## src/rtl/fetch_prefetch.sv

```systemverilog
// Instruction prefetch unit: credit-limited request issue to instruction memory,
// an in-order response FIFO towards decode, and redirect/halt handling with response dropping.
module fetch_prefetch #(
    parameter int unsigned      WIDTH    = 32,
    parameter int unsigned      DEPTH    = 4,
    parameter logic [WIDTH-1:0] RESET_PC = {WIDTH{1'b0}}
) (
    input  logic                     clk,
    input  logic                     rst,
    output logic                     imem_req_valid,
    input  logic                     imem_req_ready,
    output logic [WIDTH-1:0]         imem_req_addr,
    input  logic                     imem_rsp_valid,
    input  logic [WIDTH-1:0]         imem_rsp_data,
    output logic                     instr_valid,
    input  logic                     instr_ready,
    output logic [WIDTH-1:0]         instr_out,
    output logic [WIDTH-1:0]         pc_out,
    output logic [WIDTH-1:0]         pcPlus4,
    input  logic                     pc_src,
    input  logic [WIDTH-1:0]         jump_val,
    input  logic                     pc_halt,
    output logic [$clog2(DEPTH):0]   buf_count
);

    localparam int unsigned      AW      = $clog2(DEPTH);
    localparam int unsigned      CW      = AW + 1;
    localparam logic [CW-1:0]    DEPTH_C = CW'(DEPTH);
    localparam logic [CW-1:0]    ONE_C   = CW'(1);
    localparam logic [CW-1:0]    ZERO_C  = {CW{1'b0}};
    localparam logic [AW-1:0]    PTR_ONE = AW'(1);
    localparam logic [WIDTH-1:0] PC_STEP = WIDTH'(4);

    logic [WIDTH-1:0] fetch_pc_q, fetch_pc_d;
    logic [WIDTH-1:0] rsp_pc_q, rsp_pc_d;
    logic [CW-1:0]    outstanding_q, outstanding_d;
    logic [CW-1:0]    drop_cnt_q, drop_cnt_d;
    logic [CW-1:0]    count_q, count_d;
    logic [AW-1:0]    rd_ptr_q, rd_ptr_d;
    logic [AW-1:0]    wr_ptr_q, wr_ptr_d;
    logic [WIDTH-1:0] pc_mem_q   [DEPTH];
    logic [WIDTH-1:0] data_mem_q [DEPTH];

    logic [CW:0]      credit_use_s;
    logic             req_hs_s;
    logic             push_s;
    logic             pop_s;

    // Buffered entries plus responses still expected to land bound new requests.
    assign credit_use_s   = {1'b0, count_q} + {1'b0, outstanding_q - drop_cnt_q};
    assign imem_req_valid = rst & ~pc_src & ~pc_halt
                          & (credit_use_s < {1'b0, DEPTH_C}) & (outstanding_q < DEPTH_C);
    assign imem_req_addr  = fetch_pc_q;
    assign req_hs_s       = imem_req_valid & imem_req_ready;
    assign push_s         = imem_rsp_valid & ~pc_src & (drop_cnt_q == ZERO_C);
    assign pop_s          = instr_valid & instr_ready & ~pc_src;

    assign buf_count      = count_q;
    assign instr_valid    = (count_q != ZERO_C);
    assign instr_out      = instr_valid ? data_mem_q[rd_ptr_q] : {WIDTH{1'b0}};
    assign pc_out         = instr_valid ? pc_mem_q[rd_ptr_q] : {WIDTH{1'b0}};
    assign pcPlus4        = instr_valid ? (pc_mem_q[rd_ptr_q] + PC_STEP) : {WIDTH{1'b0}};

    // Next-state for PCs, credit counters and FIFO pointers; a redirect overrides everything else.
    always_comb begin
        fetch_pc_d    = fetch_pc_q;
        rsp_pc_d      = rsp_pc_q;
        outstanding_d = outstanding_q;
        drop_cnt_d    = drop_cnt_q;
        count_d       = count_q;
        rd_ptr_d      = rd_ptr_q;
        wr_ptr_d      = wr_ptr_q;
        if (pc_src) begin
            fetch_pc_d    = jump_val;
            rsp_pc_d      = jump_val;
            outstanding_d = outstanding_q - (imem_rsp_valid ? ONE_C : ZERO_C);
            drop_cnt_d    = outstanding_q - (imem_rsp_valid ? ONE_C : ZERO_C);
            count_d       = ZERO_C;
            rd_ptr_d      = {AW{1'b0}};
            wr_ptr_d      = {AW{1'b0}};
        end else begin
            fetch_pc_d    = req_hs_s ? (fetch_pc_q + PC_STEP) : fetch_pc_q;
            outstanding_d = outstanding_q + (req_hs_s ? ONE_C : ZERO_C)
                          - (imem_rsp_valid ? ONE_C : ZERO_C);
            if (imem_rsp_valid && (drop_cnt_q != ZERO_C)) begin
                drop_cnt_d = drop_cnt_q - ONE_C;
            end else begin
                drop_cnt_d = drop_cnt_q;
            end
            if (push_s) begin
                wr_ptr_d = wr_ptr_q + PTR_ONE;
                rsp_pc_d = rsp_pc_q + PC_STEP;
            end else begin
                wr_ptr_d = wr_ptr_q;
                rsp_pc_d = rsp_pc_q;
            end
            rd_ptr_d = pop_s ? (rd_ptr_q + PTR_ONE) : rd_ptr_q;
            count_d  = count_q + (push_s ? ONE_C : ZERO_C) - (pop_s ? ONE_C : ZERO_C);
        end
    end

    // Control state registers with asynchronous reset.
    always_ff @(posedge clk or negedge rst) begin
        if (!rst) begin
            fetch_pc_q    <= RESET_PC;
            rsp_pc_q      <= RESET_PC;
            outstanding_q <= ZERO_C;
            drop_cnt_q    <= ZERO_C;
            count_q       <= ZERO_C;
            rd_ptr_q      <= {AW{1'b0}};
            wr_ptr_q      <= {AW{1'b0}};
        end else begin
            fetch_pc_q    <= fetch_pc_d;
            rsp_pc_q      <= rsp_pc_d;
            outstanding_q <= outstanding_d;
            drop_cnt_q    <= drop_cnt_d;
            count_q       <= count_d;
            rd_ptr_q      <= rd_ptr_d;
            wr_ptr_q      <= wr_ptr_d;
        end
    end

    // FIFO storage; contents are only visible while count_q says the slot is live.
    always_ff @(posedge clk) begin
        if (push_s) begin
            pc_mem_q[wr_ptr_q]   <= rsp_pc_q;
            data_mem_q[wr_ptr_q] <= imem_rsp_data;
        end
    end

endmodule

```

## config.mk

```make
export PLATFORM = ihp-sg13g2
export DESIGN_NAME = fetch_prefetch
export DESIGN_NICKNAME = d
export VERILOG_FILES = /design/src/rtl/fetch_prefetch.sv
export SDC_FILE = /design/constraint.sdc
export NUM_CORES = 1
export LEC_CHECK = 0
export BUFFER_PORTS_ARGS = -buffer_cell sg13g2_buf_2
export CAP_MARGIN = 30
export CORE_MARGIN = 20
export CORE_UTILIZATION = 49
export CTS_CLUSTER_DIAMETER = 200
export DETAILED_ROUTE_END_ITERATION = 6
export PLACE_DENSITY = 0.73
export RECOVER_POWER = 25
export SLEW_MARGIN = 10
export SYNTH_ARGS = -nofsm -noshare
export SYNTH_HDL_FRONTEND = slang
export SYNTH_SLANG_ARGS = --single-unit
```

## constraint.sdc

```tcl
create_clock -name clk -period 1.9 [get_ports clk]
set_input_delay 0.38 -clock clk [delete_from_list [all_inputs] [get_ports clk]]
set_output_delay 0.38 -clock clk [all_outputs]
set_load 0.005 [all_outputs]
```

Yosys cells after proc, flatten, opt, wreduce, memory -nomap -nowiden. Memory sizes are Yosys's and may differ from the RTL's. Cells that the tools add are included.

Register bits after elaboration: 77. Latch bits: 0. Memory bits (writable): 256. Bits in read-only memories: 0. Input bits: 71. Output and inout bits: 133. Word-level logic and storage cells: 64. Memories: 2.

Memory list: data_mem_q (words 4, bits a word 32, rd ports 1, clocked after Yosys merged registers in 0, write ports 1, RTL line 42) `logic [WIDTH-1:0] data_mem_q [DEPTH];`; pc_mem_q (words 4, bits a word 32, rd ports 1, clocked after Yosys merged registers in 0, write ports 1, RTL line 41) `logic [WIDTH-1:0] pc_mem_q [DEPTH];`.

Add/subtract/negate cells: 13. Multipliers: 0. Divide/modulo/power cells: 0. Magnitude comparators: 2. Eq/ne operators: 0. Shift operators: 0. Mux-type cells: 21. Bitwise operators: 11. Reductions and logical operators: 8.

Operator list (number): $mux 32 (7); $add 32x3->32 const B (3); $mux 3 (4); $and 1x1->1 (9); $mux 2 (4); $reduce_bool 2->1 (4); $add 3x1->3 (2); $mux 1 (6); $reduce_bool 3->1 (2); $sub 3x1->3 (2); $sub 3x3->3 (2); $add 2x1->2 const B (2); $add 3x3->4 (1); $lt 4x3->1 const B (1); $logic_not 3->1 (1); $lt 3x3->1 const B (1); $sub 3x1->3 const B (1); $not 1->1 (2); $logic_and 1x1->1 (1).

Depth between registers and ports, before layout. Gate-level depths: netlist (run 1).

Depth in word-level cells: 10. Gate-level depth with buffers: 11. Depth with buffers taken out: 8.

Least setup slack after synthesis (run 1). Ideal clock, no wire load.

Path type: register to output. Start point: register rd_ptr_q[0]. End point: output pcPlus4[31]. Arrival time: 1689 ps. Required time: 1520 ps. Setup slack: -169 ps. Stages on the path, launching flop included: 11. Path buffers: 3. Cell sequence: dfrbpq_1 -> buf_16 -> buf_16 -> mux4_1 -> and4_1 -> buf_8 -> nand4_1 -> nor4_2 -> nand4_1 -> or3_1 -> a21oi_2.

Cells in the longest elaborated chain, start to end: 3.

RTL lines: start: declaration (RTL line 39) `logic [AW-1:0] rd_ptr_q, rd_ptr_d;`; start signal: assignment (RTL line 110) `rd_ptr_q <= {AW{1'b0}};`; start signal: assignment (RTL line 118) `rd_ptr_q <= rd_ptr_d;`; $mem_v2 4x32; $add 32x3->32 (RTL line 62) `assign pcPlus4 = instr_valid ? (pc_mem_q[rd_ptr_q] + PC_STEP) : {WIDTH{1'b0}};`; $mux 32 (RTL line 62); end: declaration (RTL line 19) `output logic [WIDTH-1:0] pcPlus4,`.

No other way between the ends.

Worst setup path after layout (run 1).
Start point: register rd_ptr_q[0]. End point: output pcPlus4[13].

The elaborated chain is that of the path after synthesis.

==> out/qor.csv, run 1 <==
stage,metric,value,unit
final_layout,area of the multi-input gates,12500,sq um
routing,Residual DRC,0,
final_layout,Layout Nets,2040,
setup_path,cell family with most CP delay,buffers and inverters,
floorplan,Core ar.,59800,sq um
routing,initial DRC count,549,
routing,Metal4 WL post-DR,1090,um
synthesis,Post-Syn Area per Cell,22.3,sq um
pwr,pwr dens,598,nW/um^2
hold_path,worst hold path class,primary input to register,
setup_path,reg2reg path depth,9,
place,Cells after DPL,1905,
setup_path,"reg-to-reg slack, setup",0.12,ns
sta,Fin. Hold Viols,0,
sta,final worst-path setup slack,-0.477,ns
routing,Metal2 wire length,30700,um
clock_tree,Worst-Skew Late Latency,0.32,ns
setup_path,kind of critical path,register to output pin,
sta,setup_tns,-8.17,ns
setup_path,CP Capture Point,pcPlus4[13],
setup_path,worst setup path start,rd_ptr_q[0],
routing,Metal3 wire length,27100,um
routing,drt wl/cell,29.8,um
place,Placed Instance Area,34700,sq um
final_layout,post-route cell area,37400,sq um
global_routing,global-route wire length before repair,89200,um
synthesis,synthesized instance count,1347,
sta,Relative slew margins,88.0,%
sta,Slew @ Worst Pin,0.302,ns
routing,max layer used,Metal5,
place,Final Wtd Congestion,0.548,
floorplan,die footprint,82600,sq um
final_layout,Fillers,2839,
final_layout,share of cells above drive strength 1,16.4,%
sta,final worst-path cycle share,125,%
job,Max Cap Viol,0,
hold_path,hold path start,jump_val[24],
routing,first-pass iteration count of the detailed router,5,
floorplan,Initial Util,50.1,%
place,pre-CTS setup slack,-0.120,ns
setup_path,WP buf/inv,6,
sta,Max Clk Rate,0.421,GHz
final_layout,non-filler instance count after layout,1974,
clock_tree,TritonCTS clock tree,built,
sta,RSZ-0062 raised after global routing,yes,
run_status,failing checks,negative setup slack,
clock_tree,clock sinks,331,
clock_tree,CTS Root Buffer Type,buf_8,
clock_tree,Max H-tree Level,3,
synthesis,"flops & latches, synth",331,
clock_tree,clock slew at reported path FFs,0.03,ns
routing,Vias/cell,5.86,
floorplan,I/O pin cnt,204,
global_routing,initial antenna violation count,0,
floorplan,die width,287,um
global_routing,largest net degree at the start of global routing,9,
clock_tree,clk buf depth,3,
pwr,Max VDD drop,0.00884,V
setup_path,Reg2Reg Launch Point,drop_cnt_q[1],
clock_tree,TritonCTS Buffers,51,
routing,Detail Route Antenna Nets,0,
synthesis,sequential share of the synthesized area,54.1,%
setup_path,worst-path cell chain,"buf_8, mux4_1, and4_1, nand4_1, buf_4, buf_4, buf_8, buf_8, nor2_2, nand3_1, xor2_1, nor2_2, buf_2",
floorplan,Core Rows,64,
setup_path,RR Endpoint,rsp_pc_q[21],
global_routing,grt total ovfl,0,
sta,Finish-stage setup viols,25,
place,number of I/O port buffers,203,
floorplan,Die H,287,um
setup_path,"most used cell, CP",buf_8,
synthesis,"Distinct cells, synth",34,
final_layout,Inserted Diodes,0,
setup_path,CP Data Arrival Time,2.00,ns
sta,Setup Skew,0.00938,ns
setup_path,Slowest cell on crit path,dfrbpq_2,
routing,via count,11600,
synthesis,top_reg_cell synth,dfrbpq_1,
sta,minimum clock period,2.38,ns
clock_tree,cts hold-fix bufs,0,
final_layout,Syn-to-layout area delta,24.7,%
run_status,outcome,"finished, violations left",
floorplan,Well Taps,0,
setup_path,critical path launch point type,register,
setup_path,WP depth,13,
global_routing,GRT Overall Usage,9.20,%
setup_path,Max stage delay on crit path,0.21,ns
sta,fin. max-slew vios,0,
final_layout,Reg area,16200,sq um
place,dpl hpwl,45800,um
setup_path,Crit. End Element,output pin,
global_routing,vias in the first global route,12400,
setup_path,Worst Path Required,1.52,ns
synthesis,synthesized area,30000,sq um
routing,WL final,58900,um
synthesis,synth warn,1,
sta,max-fanout violation count,0,
pwr,Pleak,1670,nW
setup_path,CP max FO,7,
[cell families after synthesis]
kind of cell    after synthesis  synth area share [%]
other cells                   1                0.0242
flops                       331                  54.1
compound gates              112                  3.54
mux                         321                  23.7
buf+inv                     158                  4.48
simple gates                345                  10.4
xor+xnor                     79                  3.82
[layout make-up]
| class | count | area share, % |
|---|---|---|
| multi-input combinational | 857 | 33.3 |
| timing repair buffer | 431 | 11.2 |
| inverter | 41 | 0.602 |
| tie | 256 | 4.97 |
| clock buffer | 58 | 6.51 |
| sequential | 331 | 43.4 |
[per-stage QoR]
| stage | power, mW | utilization [%] | hold slack, ns |
|---|---|---|---|
| 5_1_grt | 23.1 | 62.5 | 0.197 |
| 2_1_floorplan | 14.9 | - | 0.262 |
| 3_5_place_dp | 16.2 | 58.0 | 0.278 |
| 4_1_cts | 22.4 | 62.4 | 0.208 |
| 6_report | 22.3 | 62.5 | 0.238 |
| 3_3_place_gp | 16.1 | 58.0 | 0.272 |
[sequential cells by signal, indices dropped and copies added (netlist names)]
| signal | count |
|---|---|
| imem_req_addr | 31 |
| pc_mem_q | 128 |
| outstanding_q | 3 |
| rsp_pc_q | 31 |
| data_mem_q | 128 |
| drop_cnt_q | 3 |
| wr_ptr_q | 2 |
| buf_count | 3 |
| rd_ptr_q | 2 |
[layer usage]
layer / global-route usage, % / vias up
Metal1: - / 6079
Metal2: 22.1 / 5295
Metal3: 15.2 / 182
Metal4: 0.173 / 2
Metal5: 0 / -
[worst min path at each step]
| stage | slack [ns] | cells after the start | endpoint |
|---|---|---|---|
| after floorplan | 0.26 | 2 | pc_mem_q[2][18] |
| after global placement | 0.27 | 2 | pc_mem_q[2][25] |
| after detailed placement | 0.28 | 2 | pc_mem_q[2][20] |
| after CTS | 0.21 | 3 | rsp_pc_q[24] |
| after global routing | 0.20 | 3 | rsp_pc_q[24] |
| final | 0.24 | 3 | rsp_pc_q[24] |
[report_power, final]
part | internal [mW] | switching, mW | total, mW
logic | 2.42 | 1.58 | 4.01
registers | 11.6 | 0.644 | 12.2
clock network | 4.07 | 2.07 | 6.14
total | 18.0 | 4.30 | 22.3
[Yosys cell counts (3+ instances only)]
cell type / number / area share [%]
or3_1: 5 / 0.21
nor4_2: 3 / 0.22
mux2_1: 257 / 16
nor2b_1: 64 / 1.9
nand4_1: 31 / 1.1
nor3_1: 14 / 0.42
and3_1: 7 / 0.30
a22oi_1: 12 / 0.43
xnor2_1: 50 / 2.4
nand2b_1: 9 / 0.27
and2_1: 13 / 0.39
buf_1: 103 / 2.5
nor4_1: 9 / 0.33
nand3_1: 25 / 0.76
xor2_1: 29 / 1.4
nor2_1: 66 / 1.6
a21oi_1: 27 / 0.82
nand2_1: 79 / 1.9
nand3b_1: 5 / 0.21
buf_16: 6 / 0.91
o21ai_1: 68 / 2.1
inv_1: 41 / 0.74
mux4_1: 64 / 8.1
dfrbpq_1: 331 / 54
and4_1: 11 / 0.53
buf_2: 6 / 0.18
[layout by cell type, fill, tap and decap left out, drive strengths merged, types with 31 or more instances in the layout]
master / count
buf: 489
dfrbpq: 331
mux2: 257
tiehi: 256
nand2: 79
o21ai: 68
nor2: 66
nor2b: 64
mux4: 64
xnor2: 50
inv: 41
nand4: 31
[tightest hold or removal path: stages]
cell and delay [ns]:
buf_2 0.07, nand2_1 0.04, o21ai_1 0.04
[what timing repair did]
item,in CTS,in global routing
setup buffers,7,22
resized for setup,37,25
pin swaps,14,10
setup endpoints to repair,56,67
(Power assumes the default switching activity.)
==> run 2, diff against run 1 <==
--- a/config.mk
+++ b/config.mk
@@ -5,10 +5,11 @@
 export SDC_FILE = /design/constraint.sdc
 export NUM_CORES = 1
 export LEC_CHECK = 0
-export BUFFER_PORTS_ARGS = -buffer_cell sg13g2_buf_2
+export BUFFER_PORTS_ARGS = -buffer_cell sg13g2_buf_1
 export CAP_MARGIN = 30
 export CORE_MARGIN = 20
 export CORE_UTILIZATION = 49
+export CTS_BUF_LIST = sg13g2_buf_16
 export CTS_CLUSTER_DIAMETER = 200
 export DETAILED_ROUTE_END_ITERATION = 6
 export PLACE_DENSITY = 0.73
==> run 2 against run 1 <==
Against the previous run: the flow still finishes with violations (negative setup slack); clock skew fell by 0.0034 ns; routed wire length fell by 0.73%; clock power grew 6.8%; setup slack improved by 0.051 ns; critical path depth increased by 1; cell area down 0.71%; clock-buffer cell count unchanged; global-route usage about the same; worst hold slack gained 0.044 ns; maximum frequency rose by 2.2%.
==> out/qor.csv, run 2 (same netlist as run 1, synthesis figures left out) <==
stage,metric,value,unit
routing,Metal4 WL post-DR,1140,um
global_routing,vias in the first global route,12500,
final_layout,Syn-to-layout area delta,23.8,%
global_routing,global-route wire length before repair,89400,um
sta,worst hold slack,0.282,ns
pwr,Tot Pwr,22.7,mW
final_layout,Layout Nets,2046,
setup_path,"most used cell, CP",buf_2,
floorplan,Core ar.,59800,sq um
routing,via count,11600,
sta,fin. max-slew vios,0,
final_layout,"commonest non-fill, non-tap cell in the layout",buf_1,
clock_tree,TritonCTS clock tree,built,
run_status,outcome,"finished, violations left",
routing,first-pass iteration count of the detailed router,5,
setup_path,CP Data Arrival Time,1.95,ns
sta,Setup Skew,0.00593,ns
clock_tree,clock slew at reported path FFs,0.02,ns
routing,Metal3 wire length,26600,um
hold_path,worst hold path class,register to register,
setup_path,Max stage delay on crit path,0.21,ns
global_routing,largest net degree at the start of global routing,9,
setup_path,Crit. End Element,output pin,
floorplan,die footprint,82600,sq um
setup_path,Worst Path Required,1.52,ns
place,Final Wtd Congestion,0.547,
sta,final worst-path cycle share,122,%
sta,Relative slew margins,82.1,%
sta,Max Clk Rate,0.430,GHz
setup_path,worst-path cell chain,"buf_8, buf_2, mux4_1, and2_1, nand4_1, buf_4, buf_1, nor3_2, buf_1, buf_2, nand2_2, xor2_1, nor2_1, buf_2",
routing,initial DRC count,536,
routing,Metal2 wire length,30800,um
sta,RSZ-0062 raised after global routing,yes,
floorplan,Core Rows,64,
global_routing,grt total ovfl,0,
setup_path,WP buf/inv,7,
final_layout,Inserted Diodes,0,
clock_tree,CTS Root Buffer Type,buf_16,
floorplan,Initial Util,50.1,%
setup_path,kind of critical path,register to output pin,
clock_tree,Worst-Skew Late Latency,0.27,ns
global_routing,GRT Overall Usage,9.17,%
final_layout,share of cells above drive strength 1,8.64,%
pwr,Pleak,1680,nW
routing,Vias/cell,5.84,
floorplan,die width,287,um
clock_tree,clock sinks,331,
job,Max Cap Viol,0,
pwr,Max VDD drop,0.0188,V
final_layout,largest registers,"data_mem_q (128), pc_mem_q (128)",
setup_path,Slowest cell on crit path,dfrbpq_2,
setup_path,cell family with most CP delay,buffers and inverters,
clock_tree,Max H-tree Level,3,
place,dpl hpwl,46100,um
sta,Finish-stage setup viols,23,
sta,max-fanout violation count,0,
sta,final worst-path setup slack,-0.426,ns
final_layout,most frequent cells in the layout,"buf_1 (346), dfrbpq_1 (328), mux2_1 (257)",
place,number of I/O port buffers,203,
floorplan,Die H,287,um
routing,Detail Route Antenna Nets,0,
setup_path,CP max FO,8,
global_routing,initial antenna violation count,0,
run_status,failing checks,negative setup slack,
floorplan,Well Taps,0,
routing,WL final,58500,um
sta,Fin. Hold Viols,0,
floorplan,I/O pin cnt,204,
routing,Residual DRC,0,
sta,Slew @ Worst Pin,0.450,ns
setup_path,critical path launch point type,register,
clock_tree,clk buf depth,3,
sta,minimum clock period,2.33,ns
routing,drt wl/cell,29.5,um
pwr,pwr dens,611,nW/um^2
clock_tree,TritonCTS Buffers,51,
## run 2: repair_timing
| item | 4_1_cts | 5_1_grt |
|---|---|---|
| pin swaps | 10 | 9 |
| resized for setup | 47 | 20 |
| setup endpoints to repair | 57 | 61 |
| hold buffers | 0 | 0 |
| setup buffers | 10 | 9 |
## run 2: area by class of cell
cell class | instances | area, sq um
Clock buffer | 58 | 2630
Fill cell | 2863 | 22700
Inverter | 41 | 225
Multi-Input combinational cell | 857 | 12500
Sequential cell | 331 | 16200
Tie cell | 256 | 1860
Timing Repair Buffer | 437 | 3740
## run 2: final timing paths
path	from	end	slack, ns	cells after the start
worst max-delay path	rd_ptr_q[0]	pcPlus4[22]	-0.43	14
worst min-delay path	pc_mem_q[3][25]	pc_mem_q[3][25]	0.28	2
worst max register to register	rsp_pc_q[3]	rsp_pc_q[21]	0.18	9
worst min register to register	pc_mem_q[3][25]	pc_mem_q[3][25]	0.28	2
max in group asynchronous	rst	imem_req_addr[0]	0.55	5
min in group asynchronous	rst	imem_req_addr[23]	0.60	2
## run 2: power breakdown
part | total (mW) | internal (mW) | switching (mW)
registers | 12.2 | 11.6 | 0.684
clock network | 6.56 | 4.43 | 2.12
logic | 3.88 | 2.34 | 1.54
## run 2: worst min-delay path, cell delays in order (launching register included)
cell and delay, ns:
dfrbpq_1 0.17, nand2_1 0.04, o21ai_1 0.04
## run 2: through the flow
step                      worst slack [ns]  std cells  util, %  TNS [ns]  instance area (sq um)
after floorplan                     -0.143       1602        -    -0.254                  31800
after global placement              -0.104       1907     57.2     -4.57                  34200
after detailed placement            -0.179       1908     57.3     -9.33                  34200
after CTS                           -0.407       1975     62.0     -6.86                  37100
after global routing                -0.562       1980     62.1    -12.32                  37100
final                               -0.426       1980     62.1     -6.33                  37100
## run 2: routing by layer
layer	part of all wire, %	track usage (%)	vias to the layer above
Metal1	-	-	6095
Metal2	53	22.2	5283
Metal3	45	15.2	191
Metal4	1.9	0.0523	0
Metal5	0	0	-
==> run 3, diff against run 2 <==
==> constraint.sdc (replaced) <==
create_clock -name clk -period 2.1 [get_ports clk]
set_input_delay 0.42 -clock clk [delete_from_list [all_inputs] [get_ports clk]]
set_output_delay 0.42 -clock clk [all_outputs]
set_load 0.005 [all_outputs]
==> run 3 against run 2 <==
Against the previous run: combinational power shrank 11%; largest cell class unchanged; routed wire length shrank 1.6%; the run still ends with negative setup slack unresolved; cell count shrank 1.7%; critical path type unchanged; die area is the same; flip-flop and latch count is the same; utilization shrank 0.97 points; global-route usage shrank 0.16 points; first-iteration DRC count grew 13%; via count shrank 0.82%; clock-buffer cell count is the same.
==> out/qor.csv, run 3 (same netlist as run 1, synthesis figures left out) <==
stage,metric,value,unit
run_status,outcome,"finished, violations left",
run_status,failing checks,negative setup slack,
clock_tree,TritonCTS Buffers,51,
global_routing,largest net degree at the start of global routing,9,
setup_path,Crit. End Element,output pin,
routing,first-pass iteration count of the detailed router,4,
routing,Metal2 wire length,30100,um
final_layout,share of cells above drive strength 1,6.22,%
sta,final worst-path setup slack,-0.320,ns
setup_path,CP max FO,8,
routing,initial DRC count,607,
sta,minimum clock period,2.42,ns
floorplan,Well Taps,0,
routing,Residual DRC,0,
sta,Max Clk Rate,0.413,GHz
global_routing,grt total ovfl,0,
sta,Relative slew margins,84.1,%
clock_tree,clock slew at reported path FFs,0.02,ns
final_layout,most frequent cells in the layout,"buf_1 (349), dfrbpq_1 (330), mux2_1 (257)",
setup_path,critical path launch point type,register,
setup_path,Worst Path Required,1.68,ns
sta,Fin. Hold Viols,0,
clock_tree,clk buf depth,3,
floorplan,I/O pin cnt,204,
pwr,Max VDD drop,0.0100,V
hold_path,hold path start,pc_mem_q[2][5],
clock_tree,clock sinks,331,
routing,max layer used,Metal4,
final_layout,Layout Nets,2012,
place,pre-CTS setup slack,-0.0310,ns
setup_path,worst setup path start,rd_ptr_q[0],
floorplan,Core ar.,59800,sq um
setup_path,"most used cell, CP",nand4_1,
setup_path,Max stage delay on crit path,0.21,ns
global_routing,GRT Overall Usage,9.02,%
floorplan,die footprint,82600,sq um
clock_tree,cts hold-fix bufs,0,
floorplan,Core Rows,64,
place,number of I/O port buffers,203,
routing,Detail Route Antenna Nets,0,
routing,Vias/cell,5.90,
setup_path,Reg2Reg Launch Point,drop_cnt_q[1],
clock_tree,CTS Root Buffer Type,buf_16,
sta,Finish-stage setup viols,20,
global_routing,vias in the first global route,12100,
routing,drt wl/cell,29.6,um
floorplan,die width,287,um
setup_path,worst-path cell chain,"buf_8, buf_16, mux4_1, and4_1, nand4_1, nor4_2, nand4_1, or3_1, a21oi_2, buf_2",
sta,final worst-path cycle share,115,%
routing,Metal4 WL post-DR,1210,um
floorplan,Initial Util,50.1,%
routing,via count,11500,
sta,max-fanout violation count,0,
final_layout,Syn-to-layout area delta,21.9,%
global_routing,global-route wire length before repair,88000,um
clock_tree,Max H-tree Level,3,
routing,WL final,57500,um
final_layout,largest registers,"data_mem_q (128), pc_mem_q (128)",
sta,Slew @ Worst Pin,0.399,ns
sta,RSZ-0062 raised after global routing,yes,
sta,setup_tns,-3.49,ns
pwr,Pleak,1700,nW
floorplan,Die H,287,um
final_layout,"commonest non-fill, non-tap cell in the layout",buf_1,
job,Max Cap Viol,0,
final_layout,non-filler instance count after layout,1946,
pwr,Tot Pwr,20.4,mW
final_layout,Final Core Density,61.1,%
place,dpl hpwl,45400,um
setup_path,CP Data Arrival Time,2.00,ns
clock_tree,TritonCTS clock tree,built,
place,Final Wtd Congestion,0.549,
final_layout,Inserted Diodes,0,
routing,Metal3 wire length,26300,um
setup_path,kind of critical path,register to output pin,
clock_tree,Worst-Skew Late Latency,0.27,ns
pwr,pwr dens,559,nW/um^2
place,Cells after DPL,1879,
global_routing,initial antenna violation count,0,
setup_path,Slowest cell on crit path,mux4_1,
final_layout,Fillers,2909,
hold_path,worst hold path class,register to register,
sta,Setup Skew,0.00494,ns
sta,fin. max-slew vios,0,
==> run 3: timing repair <==
item | CTS | global route
pin swaps | 9 | 5
endpoints found under the setup margin | 41 | 51
resized for setup | 14 | 11
setup buffers | 4 | 6
==> run 3: final cells by class <==
class / instances / area [sq um] / share of cell area [%]
inverter: 41 / 223 / 0.610
sequential: 331 / 16200 / 44.4
tie: 256 / 1860 / 5.08
multi-input combinational: 857 / 12400 / 34.0
clock buffer: 58 / 2630 / 7.20
timing repair buffer: 403 / 3200 / 8.74
==> run 3: per-stage QoR <==
stage	hold slack, ns	area [sq um]
finish	0.283	36600
global route	0.293	36600
CTS	0.285	36500
detailed placement	0.278	33800
global placement	0.273	33800
floorplan	0.262	31800
==> run 3: worst max-delay path: cells and delay by family (launching register included) <==
family / cells / cell delay, ns
buf+inv: 3 / 0.26
mux: 1 / 0.21
simple gates: 5 / 0.99
compound gates: 1 / 0.07
flops: 1 / 0.19
==> run 3: routing by layer <==
metal / GRT usage (%) / up-vias
Metal3: 14.6 / 208
Metal2: 22.1 / 5251
Metal1: - / 6015
Metal5: 0 / -
Metal4: 0.0942 / 0
==> run 3: final timing paths <==
check	cells after the start	end	slack, ns
worst max-delay path	10	pcPlus4[31]	-0.32
worst min-delay path	2	pc_mem_q[2][5]	0.28
worst max register to register	8	rsp_pc_q[21]	0.23
worst min register to register	2	pc_mem_q[2][5]	0.28
max in group asynchronous	5	rsp_pc_q[1]	0.64
min in group asynchronous	2	imem_req_addr[24]	0.60
==> run 3: power by group <==
| group | internal, mW | switching [mW] |
|---|---|---|
| logic | 2.08 | 1.40 |
| registers | 10.5 | 0.590 |
| clock network | 4.01 | 1.91 |
| total | 16.5 | 3.90 |
